===== src/rtl/rst_seq_ctrl.sv =====
// Reset release sequencer.
// Holds all downstream domains in reset for a minimum time, then releases
// them one at a time in index order.  Each release waits for that domain's
// ready acknowledge plus an idle gap before the next one goes out.  A missing
// acknowledge or a lost ready re-asserts every domain and latches a sticky
// fault with the offending domain index.
module rst_seq_ctrl #(
    parameter int NUM_DOMAINS    = 4,
    parameter int HOLD_CYCLES    = 16,
    parameter int GAP_CYCLES     = 8,
    parameter int TIMEOUT_CYCLES = 255,
    parameter int CNT_W          = 8,
    localparam int IDX_W         = (NUM_DOMAINS > 1) ? $clog2(NUM_DOMAINS) : 1
) (
    input  logic                   CLK,
    input  logic                   RST,
    input  logic                   SW_RST_REQ,
    input  logic [NUM_DOMAINS-1:0] DOMAIN_ACK,
    output logic [NUM_DOMAINS-1:0] DOMAIN_RST_N,
    output logic                   ALL_READY,
    output logic                   FAULT,
    output logic [IDX_W-1:0]       FAULT_IDX
);

    typedef enum logic [2:0] {
        S_HOLD,
        S_RELEASE,
        S_WAIT_ACK,
        S_GAP,
        S_DONE,
        S_FAULT
    } state_t;

    localparam logic [CNT_W-1:0] HOLD_LAST    = CNT_W'(HOLD_CYCLES - 1);
    localparam logic [CNT_W-1:0] GAP_LAST     = CNT_W'(GAP_CYCLES - 1);
    localparam logic [CNT_W-1:0] TIMEOUT_LAST = CNT_W'(TIMEOUT_CYCLES - 1);
    localparam logic [IDX_W-1:0] LAST_IDX     = IDX_W'(NUM_DOMAINS - 1);

    state_t                 state;
    logic [CNT_W-1:0]       cnt;
    logic [IDX_W-1:0]       idx;

    logic                   cur_ack;
    logic [NUM_DOMAINS-1:0] rel_mask;
    logic                   any_drop;
    logic [IDX_W-1:0]       drop_idx;

    // Acknowledge of the domain currently being released, and its release bit.
    always_comb begin
        cur_ack  = DOMAIN_ACK[idx];
        rel_mask = NUM_DOMAINS'(1) << idx;
    end

    // Lowest-numbered domain whose ready has dropped (scan downward so the lowest wins).
    always_comb begin
        any_drop = 1'b0;
        drop_idx = '0;
        for (int i = NUM_DOMAINS - 1; i >= 0; i--) begin
            if (!DOMAIN_ACK[i]) begin
                any_drop = 1'b1;
                drop_idx = IDX_W'(i);
            end
        end
    end

    // Sequencer state machine; hardware and soft reset restart from HOLD with the fault cleared.
    always_ff @(posedge CLK) begin
        if (RST || SW_RST_REQ) begin
            state        <= S_HOLD;
            cnt          <= '0;
            idx          <= '0;
            DOMAIN_RST_N <= '0;
            ALL_READY    <= 1'b0;
            FAULT        <= 1'b0;
            FAULT_IDX    <= '0;
        end else begin
            case (state)
                S_HOLD: begin
                    if (cnt == HOLD_LAST) begin
                        state <= S_RELEASE;
                    end
                    cnt <= cnt + 1'b1;
                end

                S_RELEASE: begin
                    DOMAIN_RST_N <= DOMAIN_RST_N | rel_mask;
                    cnt          <= '0;
                    state        <= S_WAIT_ACK;
                end

                S_WAIT_ACK: begin
                    if (cur_ack) begin
                        cnt <= '0;
                        if (idx == LAST_IDX) begin
                            ALL_READY <= 1'b1;
                            state     <= S_DONE;
                        end else begin
                            state <= S_GAP;
                        end
                    end else if (cnt == TIMEOUT_LAST) begin
                        FAULT        <= 1'b1;
                        FAULT_IDX    <= idx;
                        DOMAIN_RST_N <= '0;
                        ALL_READY    <= 1'b0;
                        state        <= S_FAULT;
                    end else begin
                        cnt <= cnt + 1'b1;
                    end
                end

                S_GAP: begin
                    if (cnt == GAP_LAST) begin
                        idx   <= idx + 1'b1;
                        state <= S_RELEASE;
                    end
                    cnt <= cnt + 1'b1;
                end

                S_DONE: begin
                    if (any_drop) begin
                        FAULT        <= 1'b1;
                        FAULT_IDX    <= drop_idx;
                        DOMAIN_RST_N <= '0;
                        ALL_READY    <= 1'b0;
                        state        <= S_FAULT;
                    end
                end

                S_FAULT: begin
                    state <= S_FAULT;
                end

                default: begin
                    state        <= S_FAULT;
                    FAULT        <= 1'b1;
                    DOMAIN_RST_N <= '0;
                    ALL_READY    <= 1'b0;
                end
            endcase
        end
    end

endmodule


===== config.mk =====
export PLATFORM = asap7
export DESIGN_NAME = rst_seq_ctrl
export DESIGN_NICKNAME = d
export VERILOG_FILES = /design/src/rtl/rst_seq_ctrl.sv
export SDC_FILE = /design/constraint.sdc
export NUM_CORES = 1
export LEC_CHECK = 0
export ABC_AREA = 1
export BUFFER_PORTS_ARGS = -buffer_cell BUFx2_ASAP7_75t_R
export CAP_MARGIN = 5
export CORE_ASPECT_RATIO = 2
export CORE_MARGIN = 2.5
export CORE_UTILIZATION = 54
export CORNER = BC
export CTS_CLUSTER_SIZE = 10
export DETAILED_ROUTE_END_ITERATION = 7
export PLACE_DENSITY = 0.78
export SLEW_MARGIN = 20
export SYNTH_ARGS = -nofsm -noshare
export SYNTH_HDL_FRONTEND = slang
export SYNTH_SLANG_ARGS = --single-unit

===== constraint.sdc =====
# times in ps, capacitances in fF
create_clock -name CLK -period 180 [get_ports CLK]
set_clock_uncertainty 15 [all_clocks]
set_input_delay 27 -clock CLK [delete_from_list [all_inputs] [get_ports CLK]]
set_output_delay 27 -clock CLK [all_outputs]
set_load 2 [all_outputs]

After elaboration in Yosys (flattened, before gate mapping)
Index checks and enable logic that the tools add are counted.
{"block": "word_totals", "out_inout_bits": 8, "reg_bits": 21, "input_bits": 7, "word_cells": 82}
{"block": "op_classes", "magnitude_cmp": 1, "n_reduce_logical": 14, "mux": 37, "n_eq_ne": 17, "n_addsub": 2, "bitwise": 3, "n_shift": 1}
{"operator": "8-bit case mux with 3 select lines", "n": 1}
{"operator": "4-bit AND reduction", "n": 5}
{"operator": "3-bit 2-to-1 mux", "n": 6}
{"operator": "8-bit 2-to-1 mux", "n": 2}
{"operator": "4-bit case mux with 4 select lines", "n": 1}
{"operator": "3-bit case mux with 5 select lines", "n": 1}
{"operator": "2-bit 2-to-1 mux", "n": 7}
{"operator": "1-bit 2-to-1 mux", "n": 12}
{"operator": "4-bit 2-to-1 mux", "n": 3}
{"operator": "2-bit != test, second input constant", "n": 5}
{"operator": "3-bit != test, second input constant", "n": 3}
{"operator": "8-bit by 1-bit adder with 8-bit output, second input constant", "n": 1}
{"operator": "8-bit by 3-bit == test with 1-bit output, second input constant", "n": 1}
{"operator": "8-bit by 4-bit == test with 1-bit output, second input constant", "n": 1}
{"operator": "8-bit == test, second input constant", "n": 1}
{"operator": "3-bit by 2-bit == test with 1-bit output, second input constant", "n": 2}
{"operator": "3-bit == test, second input constant", "n": 2}
{"operator": "1-bit case mux with 3 select lines", "n": 2}
{"operator": "4-bit bitwise OR", "n": 1}
{"operator": "2-bit case mux with 2 select lines", "n": 1}
{"operator": "2-bit AND reduction", "n": 2}
{"operator": "4-bit OR reduction", "n": 1}
{"operator": "1-bit by 2-bit left shift with 4-bit output, first input constant", "n": 1}
{"operator": "3-bit by 1-bit == test with 1-bit output, second input constant", "n": 1}
{"operator": "other kinds (11)", "n": 12}

Logic depth before layout (Yosys ltp)
Gate-level depths: netlist (run 1).
{"block": "depth", "depth_word": 6, "ltp_mapped": 9, "mapped_depth_nobuf": 9}

Worst setup path before layout (run 1)
OpenSTA, ideal clock, no wires.
{"block": "synth_timing", "path_type": "reg2reg", "startpoint": "register cnt[1]", "endpoint": "register cnt[4]", "t_arrival_ps": 179.9, "stages_incl_launch_ff": 10, "required_ps": 152.8, "path_buffers": 0, "period_less_slack_ps": 207.0, "slack_ps": -27.0, "cell_sequence": "DFFHQNx1 > INVx2 > NAND2x2 > NOR2x1 > INVx1 > NOR2x1 > AOI21x1 > INVx5 > NAND2x1 > AOI21x1"}
{"block": "synth_between", "elab_chain_cells": 4, "elab_cells_between_ends": 7}
{"element": "from (decl)", "line": "40", "text": "logic [CNT_W-1:0] cnt;"}
{"element": "from (signal assigned)", "line": "82", "text": "cnt <= cnt + 1'b1;"}
{"element": "from (signal assigned)", "line": "107", "text": "cnt <= cnt + 1'b1;"}
{"element": "from (signal assigned)", "line": "116", "text": "cnt <= cnt + 1'b1;"}
{"element": "8-bit by 1-bit adder with 8-bit output", "line": "82, 107, 116"}
{"element": "8-bit 2-to-1 mux", "line": "100", "text": "end else if (cnt == TIMEOUT_LAST) begin"}
{"element": "8-bit 2-to-1 mux", "line": "92", "text": "if (cur_ack) begin"}
{"element": "8-bit case mux with 3 select lines", "line": "77", "text": "case (state)"}
Parallel ways exist; a longest one is shown, timed or not. The select of a mux whose other input is x is not followed.
A chain may end at the register's enable or synchronous reset.

Worst setup path in the final report (run 1)
{"block": "layout_timing", "startpoint": "register idx[0]", "endpoint": "register cnt[2]"}
{"block": "layout_between", "elab_chain_cells": 4, "elab_cells_between_ends": 6}
{"element": "from (decl)", "line": "41", "text": "logic [IDX_W-1:0] idx;"}
{"element": "from (signal assigned)", "line": "113", "text": "idx <= idx + 1'b1;"}
{"element": "1-bit binary-select mux with 2-bit select *", "line": "50", "text": "cur_ack = DOMAIN_ACK[idx];"}
{"element": "1-bit 2-to-1 mux (implied by the code) *", "line": "50"}
{"element": "8-bit 2-to-1 mux / 3-bit != test (equally long branches)"}
{"element": "8-bit case mux with 3 select lines / 2-bit AND reduction (equally long branches)"}
Every way passes the cells marked *; elsewhere a longest branch is shown, timed or not. The select of a mux whose other input is x is not followed.

==> impl_metrics.json, run 1 <==
{
  "htree_levels": 1,
  "fin_ws_ps": -18.2,
  "drt_first_pass_iters": 3,
  "cp_max_fo": 5,
  "cpPeakStageDelay_ps": 49,
  "ys_ff_latch": 21,
  "syn_to_final_growth_pct": 35.0,
  "die_y_um": 14.5,
  "crit_type": "reg2reg",
  "drtIter0Drc": 31,
  "p_per_area_nw_per_um2": 10000,
  "cp_slowest_cell": "DFFHQNx1",
  "grt_max_degree": 13,
  "max-slew-margin-rel_pct": 78.8,
  "hpwl_um": 434,
  "hold_path_depth": 5,
  "stdcell_area_um2": 32.6,
  "overflow": 0,
  "via_count": 1842,
  "grtUsageTotal_pct": 4.44,
  "synth.distinct_cells": 26,
  "finalCritPeriodShare_pct": 110,
  "cts_tree": "done",
  "clk_pin_slew_worst_paths_ps": 28,
  "yosysWarnings": 1,
  "min_period_ps": 198,
  "rows": 34,
  "final_common_cell": "BUFx3",
  "syn_inst": 210,
  "grt_setup_unrepaired": "true",
  "pin_count": 15,
  "critPathArrivalTime_ps": 211,
  "syn_nets": 217,
  "cts_root_buf": "BUFx2",
  "cp_cell_sequence": "BUFx3 > NAND2x2 > AOI21x1 > NOR3x1 > AOI21x1 > BUFx6f > NAND2x1 > AOI21x1",
  "totalPowerFinal_mw": 0.328,
  "clk_latency_ps": 37,
  "finalNetCount": 288,
  "core_area_um2": 42.6,
  "wirelength_um": 500,
  "dp_cells": 337,
  "cp-end-kind": "flop",
  "instances_no_fill": 348,
  "synth_area_um2": 24.2,
  "avgRoutedWirePerCell_um": 1.44,
  "clockBufferDepth": 2,
  "worst_ep_required_time_ps": 193,
  "antenna_cells": 0,
  "status": "finished, violations left",
  "pre_cts_slack_ps": -19.6,
  "ys_seq_area_share_pct": 25.3,
  "post_dp_cell_area_um2": 31.3,
  "grt_first_pass_wirelength_um": 822,
  "drive_above_1_share_pct": 37.9,
  "fmax_mhz": 5050,
  "reg2reg_depth": 8,
  "cts_made_buffers": 3,
  "drv_slew": 0,
  "max-cap-violations": 0,
  "worst_slew_pin_slew_ps": 67.8,
  "dieWidth_um": 9.73,
  "vias_per_cell": 5.29,
  "avgSynthCellArea_um2": 0.115,
  "p_leak_nw": 24.7,
  "gp_congestion": 0.519,
  "failed_checks": "negative setup slack",
  "ant_nets": 0,
  "cp-start-kind": "flop",
  "final-hold-violation-count": 0,
  "path_common_cell": "AOI21x1",
  "peakVddDrop_v": 0.00474,
  "initial_core_util_pct": 56.7,
  "setup_viol": 19,
  "cts_sinks": 21,
  "final_cell_mix": "BUFx3, NAND2x1, INVx1, AOI21x1, NOR2x1",
  "hold_path_class": "in2reg",
  "dieArea_um2": 141,
  "port_buffers": 14,
  "first_global_vias": 1888,
  "drc": 0
}
area by class of cell:
cell class / instances / area (um2)
Inverter: 39 / 1.90
Fill cell: 218 / 9.99
Multi-Input combinational cell: 145 / 15.9
Sequential cell: 21 / 6.14
Clock buffer: 4 / 0.452
Tap cell: 68 / 1.98
Timing Repair Buffer: 71 / 6.30
critical path: cells and delay by family, from the launching register on:
kind            cells  cell delay (ps)
buf+inv             2               40
simple gates        3               32
flops               1               49
compound gates      3               52
Yosys cell counts:
| cell type | count | area share, % |
|---|---|---|
| AND2x2 | 4 | 1.4 |
| AND3x1 | 2 | 0.72 |
| AND4x1 | 1 | 0.42 |
| AO21x1 | 5 | 1.8 |
| AO22x1 | 1 | 0.54 |
| AOI21x1 | 29 | 14 |
| BUFx2 | 1 | 0.30 |
| BUFx3 | 1 | 0.36 |
| BUFx4f | 1 | 0.48 |
| BUFx6f | 2 | 1.2 |
| DFFHQNx1 | 21 | 25 |
| INVx1 | 33 | 6.0 |
| INVx2 | 3 | 0.72 |
| INVx3 | 2 | 0.60 |
| INVx5 | 1 | 0.42 |
| MAJx2 | 1 | 0.54 |
| NAND2x1 | 35 | 13 |
| NAND2x2 | 4 | 2.4 |
| NAND3x1 | 5 | 3.3 |
| NAND3x2 | 1 | 1.2 |
| NOR2x1 | 29 | 10 |
| NOR3x1 | 3 | 2.0 |
| OA21x2 | 3 | 1.3 |
| OAI21x1 | 15 | 7.2 |
| OAI22x1 | 1 | 0.60 |
| XOR2x2 | 6 | 4.0 |
state kept, by name, summed over array words and instances, names as in the netlist:
signal        cells
cnt               8
idx               2
state             3
ALL_READY         1
FAULT_IDX         2
DOMAIN_RST_N      4
FAULT             1
report_power, final:
| part | internal [mW] | leakage (nW) | switching (mW) |
|---|---|---|---|
| Clock | 0.0605 | 0.359 | 0.0601 |
| Combinational | 0.0128 | 20.8 | 0.0177 |
| Sequential | 0.176 | 3.51 | 0.00112 |
| Total | 0.249 | 24.7 | 0.0789 |
kinds of logic (layout without fill, tap and decap cells):
group	count (synthesis)	count (layout)	synth area share (%)
XOR/XNOR	6	6	3.98
AND/OR/NAND/NOR	84	84	34.7
flip-flops	21	21	25.3
buffers and inverters	44	114	10.1
adder cells (fa/ha/maj)	1	1	0.542
AO/OA/AOI/OAI	54	54	25.4
final timing paths:
kind / startpoint / to / slack [ps]
worst max register to register: idx[0] / cnt[2] / -18
worst max-delay path: idx[0] / cnt[2] / -18
worst min register to register: ALL_READY / ALL_READY / 22
worst min-delay path: SW_RST_REQ / ALL_READY / 7
layer usage:
metal  up-vias  global-route usage, %  wire length [um]
M1         793                      -                 -
M2        1004                   6.30               139
M3          33                   12.4               338
M4          12                  0.897                13
M5           0                   1.19                 9
M6           0                      0                 0
M7           -                      0                 0
timing repair:
item / CTS / global route
pin swaps: 14 / 20
setup buffers: 3 / 4
hold buffers: 0 / 0
resized for setup: 2 / 3
endpoints found under the setup margin: 21 / 21
stage by stage:
| step | hold slack [ps] | utilization [%] | TNS, ps |
|---|---|---|---|
| after CTS | 5.82 | 75.3 | -285 |
| final | 6.77 | 76.6 | -294 |
| after global routing | 6.16 | 76.6 | -401 |
| after floorplan | 20.1 | - | -304 |
| after detailed placement | 21.5 | 73.4 | -298 |
| after global placement | 21.0 | 73.4 | -269 |
(Power assumes the default switching activity.)
==> run 2, diff against run 1 <==
REMOVE_ABC_BUFFERS = 1   (was not set)
==> impl_metrics.json, run 2 (synthesis results as in run 1) <==
{
  "grt_setup_unrepaired": "true",
  "grtUsageTotal_pct": 4.42,
  "utilization_pct": 77.7,
  "worst_ep_required_time_ps": 196,
  "grt_max_degree": 14,
  "max-slew-margin-rel_pct": 85.7,
  "wirelength_um": 500,
  "hold_path_class": "in2reg",
  "gp_congestion": 0.510,
  "fin_ws_ps": -15.1,
  "failed_checks": "negative setup slack",
  "fmax_mhz": 5130,
  "crit_type": "reg2reg",
  "largest_reg_flops": 8,
  "cp_max_fo": 4,
  "cts_made_buffers": 3,
  "initial_core_util_pct": 56.7,
  "holdWs_ps": 5.97,
  "dp_cells": 333,
  "finalCritPeriodShare_pct": 108,
  "drv_slew": 0,
  "drc": 0,
  "hpwl_um": 399,
  "vias_per_cell": 5.24,
  "syn_to_final_growth_pct": 37.0,
  "port_buffers": 14,
  "drt_first_pass_iters": 2,
  "max-cap-violations": 0,
  "peakVddDrop_v": 0.00405,
  "critPathArrivalTime_ps": 211,
  "pin_count": 15,
  "instances_no_fill": 349,
  "final_common_cell": "BUFx3",
  "cp-start-kind": "flop",
  "final_cell_mix": "BUFx3, INVx1, NAND2x1, AOI21x1, NOR2x1",
  "cts_root_buf": "BUFx2",
  "status": "finished, violations left",
  "top_register": "cnt",
  "htree_levels": 1,
  "cts_tree": "done",
  "grt_first_pass_wirelength_um": 833,
  "n_fill_cell": 219,
  "setup_viol": 21,
  "overflow": 0,
  "cp-end-kind": "flop",
  "drive_above_1_share_pct": 40.2,
  "clk_latency_ps": 37,
  "multiInputGateArea_um2": 16.1,
  "via_count": 1830,
  "clockBufferDepth": 2,
  "min_period_ps": 195,
  "dieArea_um2": 141,
  "drtIter0Drc": 8,
  "finalNetCount": 289,
  "antenna_cells": 0,
  "worst_slew_pin_slew_ps": 45.9,
  "p_leak_nw": 25.5,
  "core_area_um2": 42.6,
  "clk_pin_slew_worst_paths_ps": 28,
  "first_global_vias": 1942,
  "cts_hold_buf": 0,
  "cts_sinks": 21,
  "p_per_area_nw_per_um2": 9950,
  "final-hold-violation-count": 0,
  "reg.largest.list": "cnt: 8 flops, DOMAIN_RST_N: 4 flops, state: 3 flops",
  "seq_area_um2": 6.17,
  "ant_nets": 0,
  "avgRoutedWirePerCell_um": 1.43,
  "rows": 34,
  "dieWidth_um": 9.73,
  "die_y_um": 14.5
}
-- run 2: worst paths after layout --
check             slack (ps)       start  depth (start not counted)         to
setup / recovery         -15    state[0]                          8      FAULT
setup reg to reg         -15    state[0]                          8      FAULT
hold / removal             6  SW_RST_REQ                          5  ALL_READY
hold reg to reg           22   ALL_READY                          1  ALL_READY
-- run 2: layout make-up --
class / count / share of cell area (%)
well taps: 68 / 5.99
flip-flops and latches: 21 / 18.6
clock buffers: 4 / 1.36
repair buffers: 72 / 19.6
multi-input cells: 145 / 48.6
inverters: 39 / 5.77
-- run 2: report_power, final --
group | switching [mW] | total (mW) | internal, mW | leakage [nW]
Clock | 0.0604 | 0.121 | 0.0604 | 0.359
Sequential | 0.000899 | 0.177 | 0.176 | 3.59
Combinational | 0.0186 | 0.0322 | 0.0136 | 21.5
-- run 2: timing repair --
item	CTS	global route
endpoints found under the hold margin	0	0
pin swaps	17	24
resized for setup	8	6
setup buffers	10	4
setup endpoints to repair	21	21
-- run 2: critical path, cell delays in order, from the launching register on --
cell and delay (ps):
DFFHQNx2 60, NAND3x2 27, INVx2 12, BUFx3 15
OAI21x1 6, NAND3x1 13, BUFx3 19, NOR2x1 7
OA21x2 15
-- run 2: routing by layer --
layer  vias up  share of wire, %  global-route usage, %  routed length [um]
M2         982                30                   6.79                 151
M6           0                 0                      0                   0
M5           0               1.6                   1.19                   8
M3          40                65                   11.9                 323
M7           -                 0                      0                   0
M4          13               3.2                  0.841                  16
M1         795                 -                      -                   -
-- run 2: stage by stage --
stage          setup WS, ps  area [um2]  setup TNS [ps]  power [mW]
2_1_floorplan         -67.4        23.6           -1067       0.200
3_3_place_gp          -16.4        30.8            -276       0.211
3_5_place_dp          -17.9        30.8            -308       0.211
4_1_cts               -12.2        32.6            -189       0.329
5_1_grt               -20.3        33.1            -339       0.337
6_report              -15.1        33.1            -213       0.330
==> run 3, diff against run 2 <==
CELL_PAD_IN_SITES_DETAIL_PLACEMENT = 0   (was not set)
CELL_PAD_IN_SITES_GLOBAL_PLACEMENT = 1   (was not set)
CORE_UTILIZATION = 42   (was 54)
PLACE_DENSITY = not set   (was 0.78)
PLACE_DENSITY_LB_ADDON = 0.1   (was not set)
==> impl_metrics.json, run 3 (synthesis results as in run 1) <==
{
  "drt_first_pass_iters": 2,
  "p_leak_nw": 26.3,
  "finalCritPeriodShare_pct": 112,
  "instances_no_fill": 362,
  "wirelength_um": 553,
  "first_global_vias": 1943,
  "grtUsageTotal_pct": 4.24,
  "cts_made_buffers": 3,
  "dp_cells": 344,
  "worst_ep_required_time_ps": 192,
  "drc": 0,
  "crit_type": "reg2reg",
  "cts_tree": "done",
  "vias_per_cell": 5.07,
  "dieArea_um2": 163,
  "dieWidth_um": 10.4,
  "gp_congestion": 0.512,
  "worst_slew_pin_slew_ps": 44.4,
  "grt_setup_unrepaired": "true",
  "cp-start-kind": "flop",
  "cts_sinks": 21,
  "setup_viol": 19,
  "hold_path_class": "in2reg",
  "via_count": 1836,
  "cts_hold_buf": 0,
  "grt_max_degree": 13,
  "utilization_pct": 60.8,
  "core_area_um2": 55.7,
  "fmax_mhz": 4950,
  "avgRoutedWirePerCell_um": 1.53,
  "pre_cts_slack_ps": -26.3,
  "overflow": 0,
  "cp_slowest_cell": "DFFHQNx2",
  "reg.largest.list": "cnt: 8 flops, DOMAIN_RST_N: 4 flops, state: 3 flops",
  "top_register": "cnt",
  "fin_ws_ps": -22.0,
  "clk_latency_ps": 37,
  "htree_levels": 1,
  "peakVddDrop_v": 0.00577,
  "drive_above_1_share_pct": 41.5,
  "cp_cell_sequence": "BUFx3 > NAND2x2 > AOI21x1 > NOR3x1 > AOI21x1 > BUFx6f > NAND2x1 > AOI21x1",
  "syn_to_final_growth_pct": 40.1,
  "grt_first_pass_wirelength_um": 886,
  "final-hold-violation-count": 0,
  "cts_root_buf": "BUFx2",
  "critPathArrivalTime_ps": 214,
  "drtIter0Drc": 5,
  "hpwl_um": 470,
  "initial_core_util_pct": 43.4,
  "rows": 39,
  "cp_max_fo": 6,
  "drv_slew": 0,
  "path_common_cell": "AOI21x1",
  "largest_reg_flops": 8,
  "clk_pin_slew_worst_paths_ps": 29,
  "antenna_cells": 0,
  "max-slew-margin-rel_pct": 86.1,
  "failed_checks": "negative setup slack",
  "min_period_ps": 202,
  "ant_nets": 0,
  "final_cell_mix": "BUFx3, NAND2x1, INVx1, AOI21x1, NOR2x1",
  "cpPeakStageDelay_ps": 52,
  "crit_family": "flip-flops",
  "cp-end-kind": "flop",
  "max-cap-violations": 0,
  "clockBufferDepth": 2,
  "finalNetCount": 292,
  "critical_path_buf_inv_count": 2,
  "die_y_um": 15.7,
  "status": "finished, violations left",
  "pin_count": 15,
  "p_per_area_nw_per_um2": 9690,
  "final_common_cell": "BUFx3",
  "tns_ps": -311,
  "port_buffers": 14
}
-- run 3: worst paths after layout --
check                                 from         to  slack, ps  cells past startpoint
worst max-delay path                idx[0]     cnt[1]        -22                      8
worst min-delay path            SW_RST_REQ  ALL_READY        0.7                      4
worst max register to register      idx[0]     cnt[1]        -22                      8
worst min register to register   ALL_READY  ALL_READY         23                      1
-- run 3: worst register-to-register path: cells and delay by family, from the launching register on --
kind / cells / stage delay, ps
DFF: 1 / 52
AOI/OAI and AO/OA: 3 / 50
buffers and inverters: 2 / 40
and+or+nand+nor: 3 / 35
-- run 3: final cells by class --
cell class,count,area [um2]
fillers,347,21.8
multi-input cells,145,16.2
flip-flops and latches,21,6.18
inverters,39,1.92
well taps,78,2.27
repair buffers,75,6.88
clock buffers,4,0.452
-- run 3: where the power goes --
part	switching [mW]	leakage [nW]	internal [mW]
sequential	0.00116	3.64	0.176
combinational	0.0181	22.3	0.0118
clock	0.0611	0.359	0.0605
-- run 3: repair_timing --
action                     4_1_cts  5_1_grt
setup buffers                    6        8
setup endpoints to repair       21       21
gates resized for setup          6       11
pin swaps                       26       17
-- run 3: layer usage --
metal | track usage (%) | wire length [um] | part of all wire, % | vias up
M1 | - | - | - | 800
M2 | 6.08 | 156 | 28 | 993
M3 | 11.6 | 371 | 67 | 28
M4 | 0.848 | 11 | 2.0 | 15
M5 | 1.34 | 14 | 2.5 | 0
M6 | 0 | 0 | 0 | 0
M7 | 0 | 0 | 0 | -
-- run 3: through the flow --
| stage | hold slack [ps] | cell area, um2 | power, mW |
|---|---|---|---|
| floorplan | 20.1 | 23.6 | 0.200 |
| global placement | 20.9 | 31.3 | 0.210 |
| detailed placement | 21.7 | 31.3 | 0.210 |
| CTS | 0.462 | 32.6 | 0.327 |
| global route | 1.52 | 33.9 | 0.337 |
| finish | 0.742 | 33.9 | 0.328 |
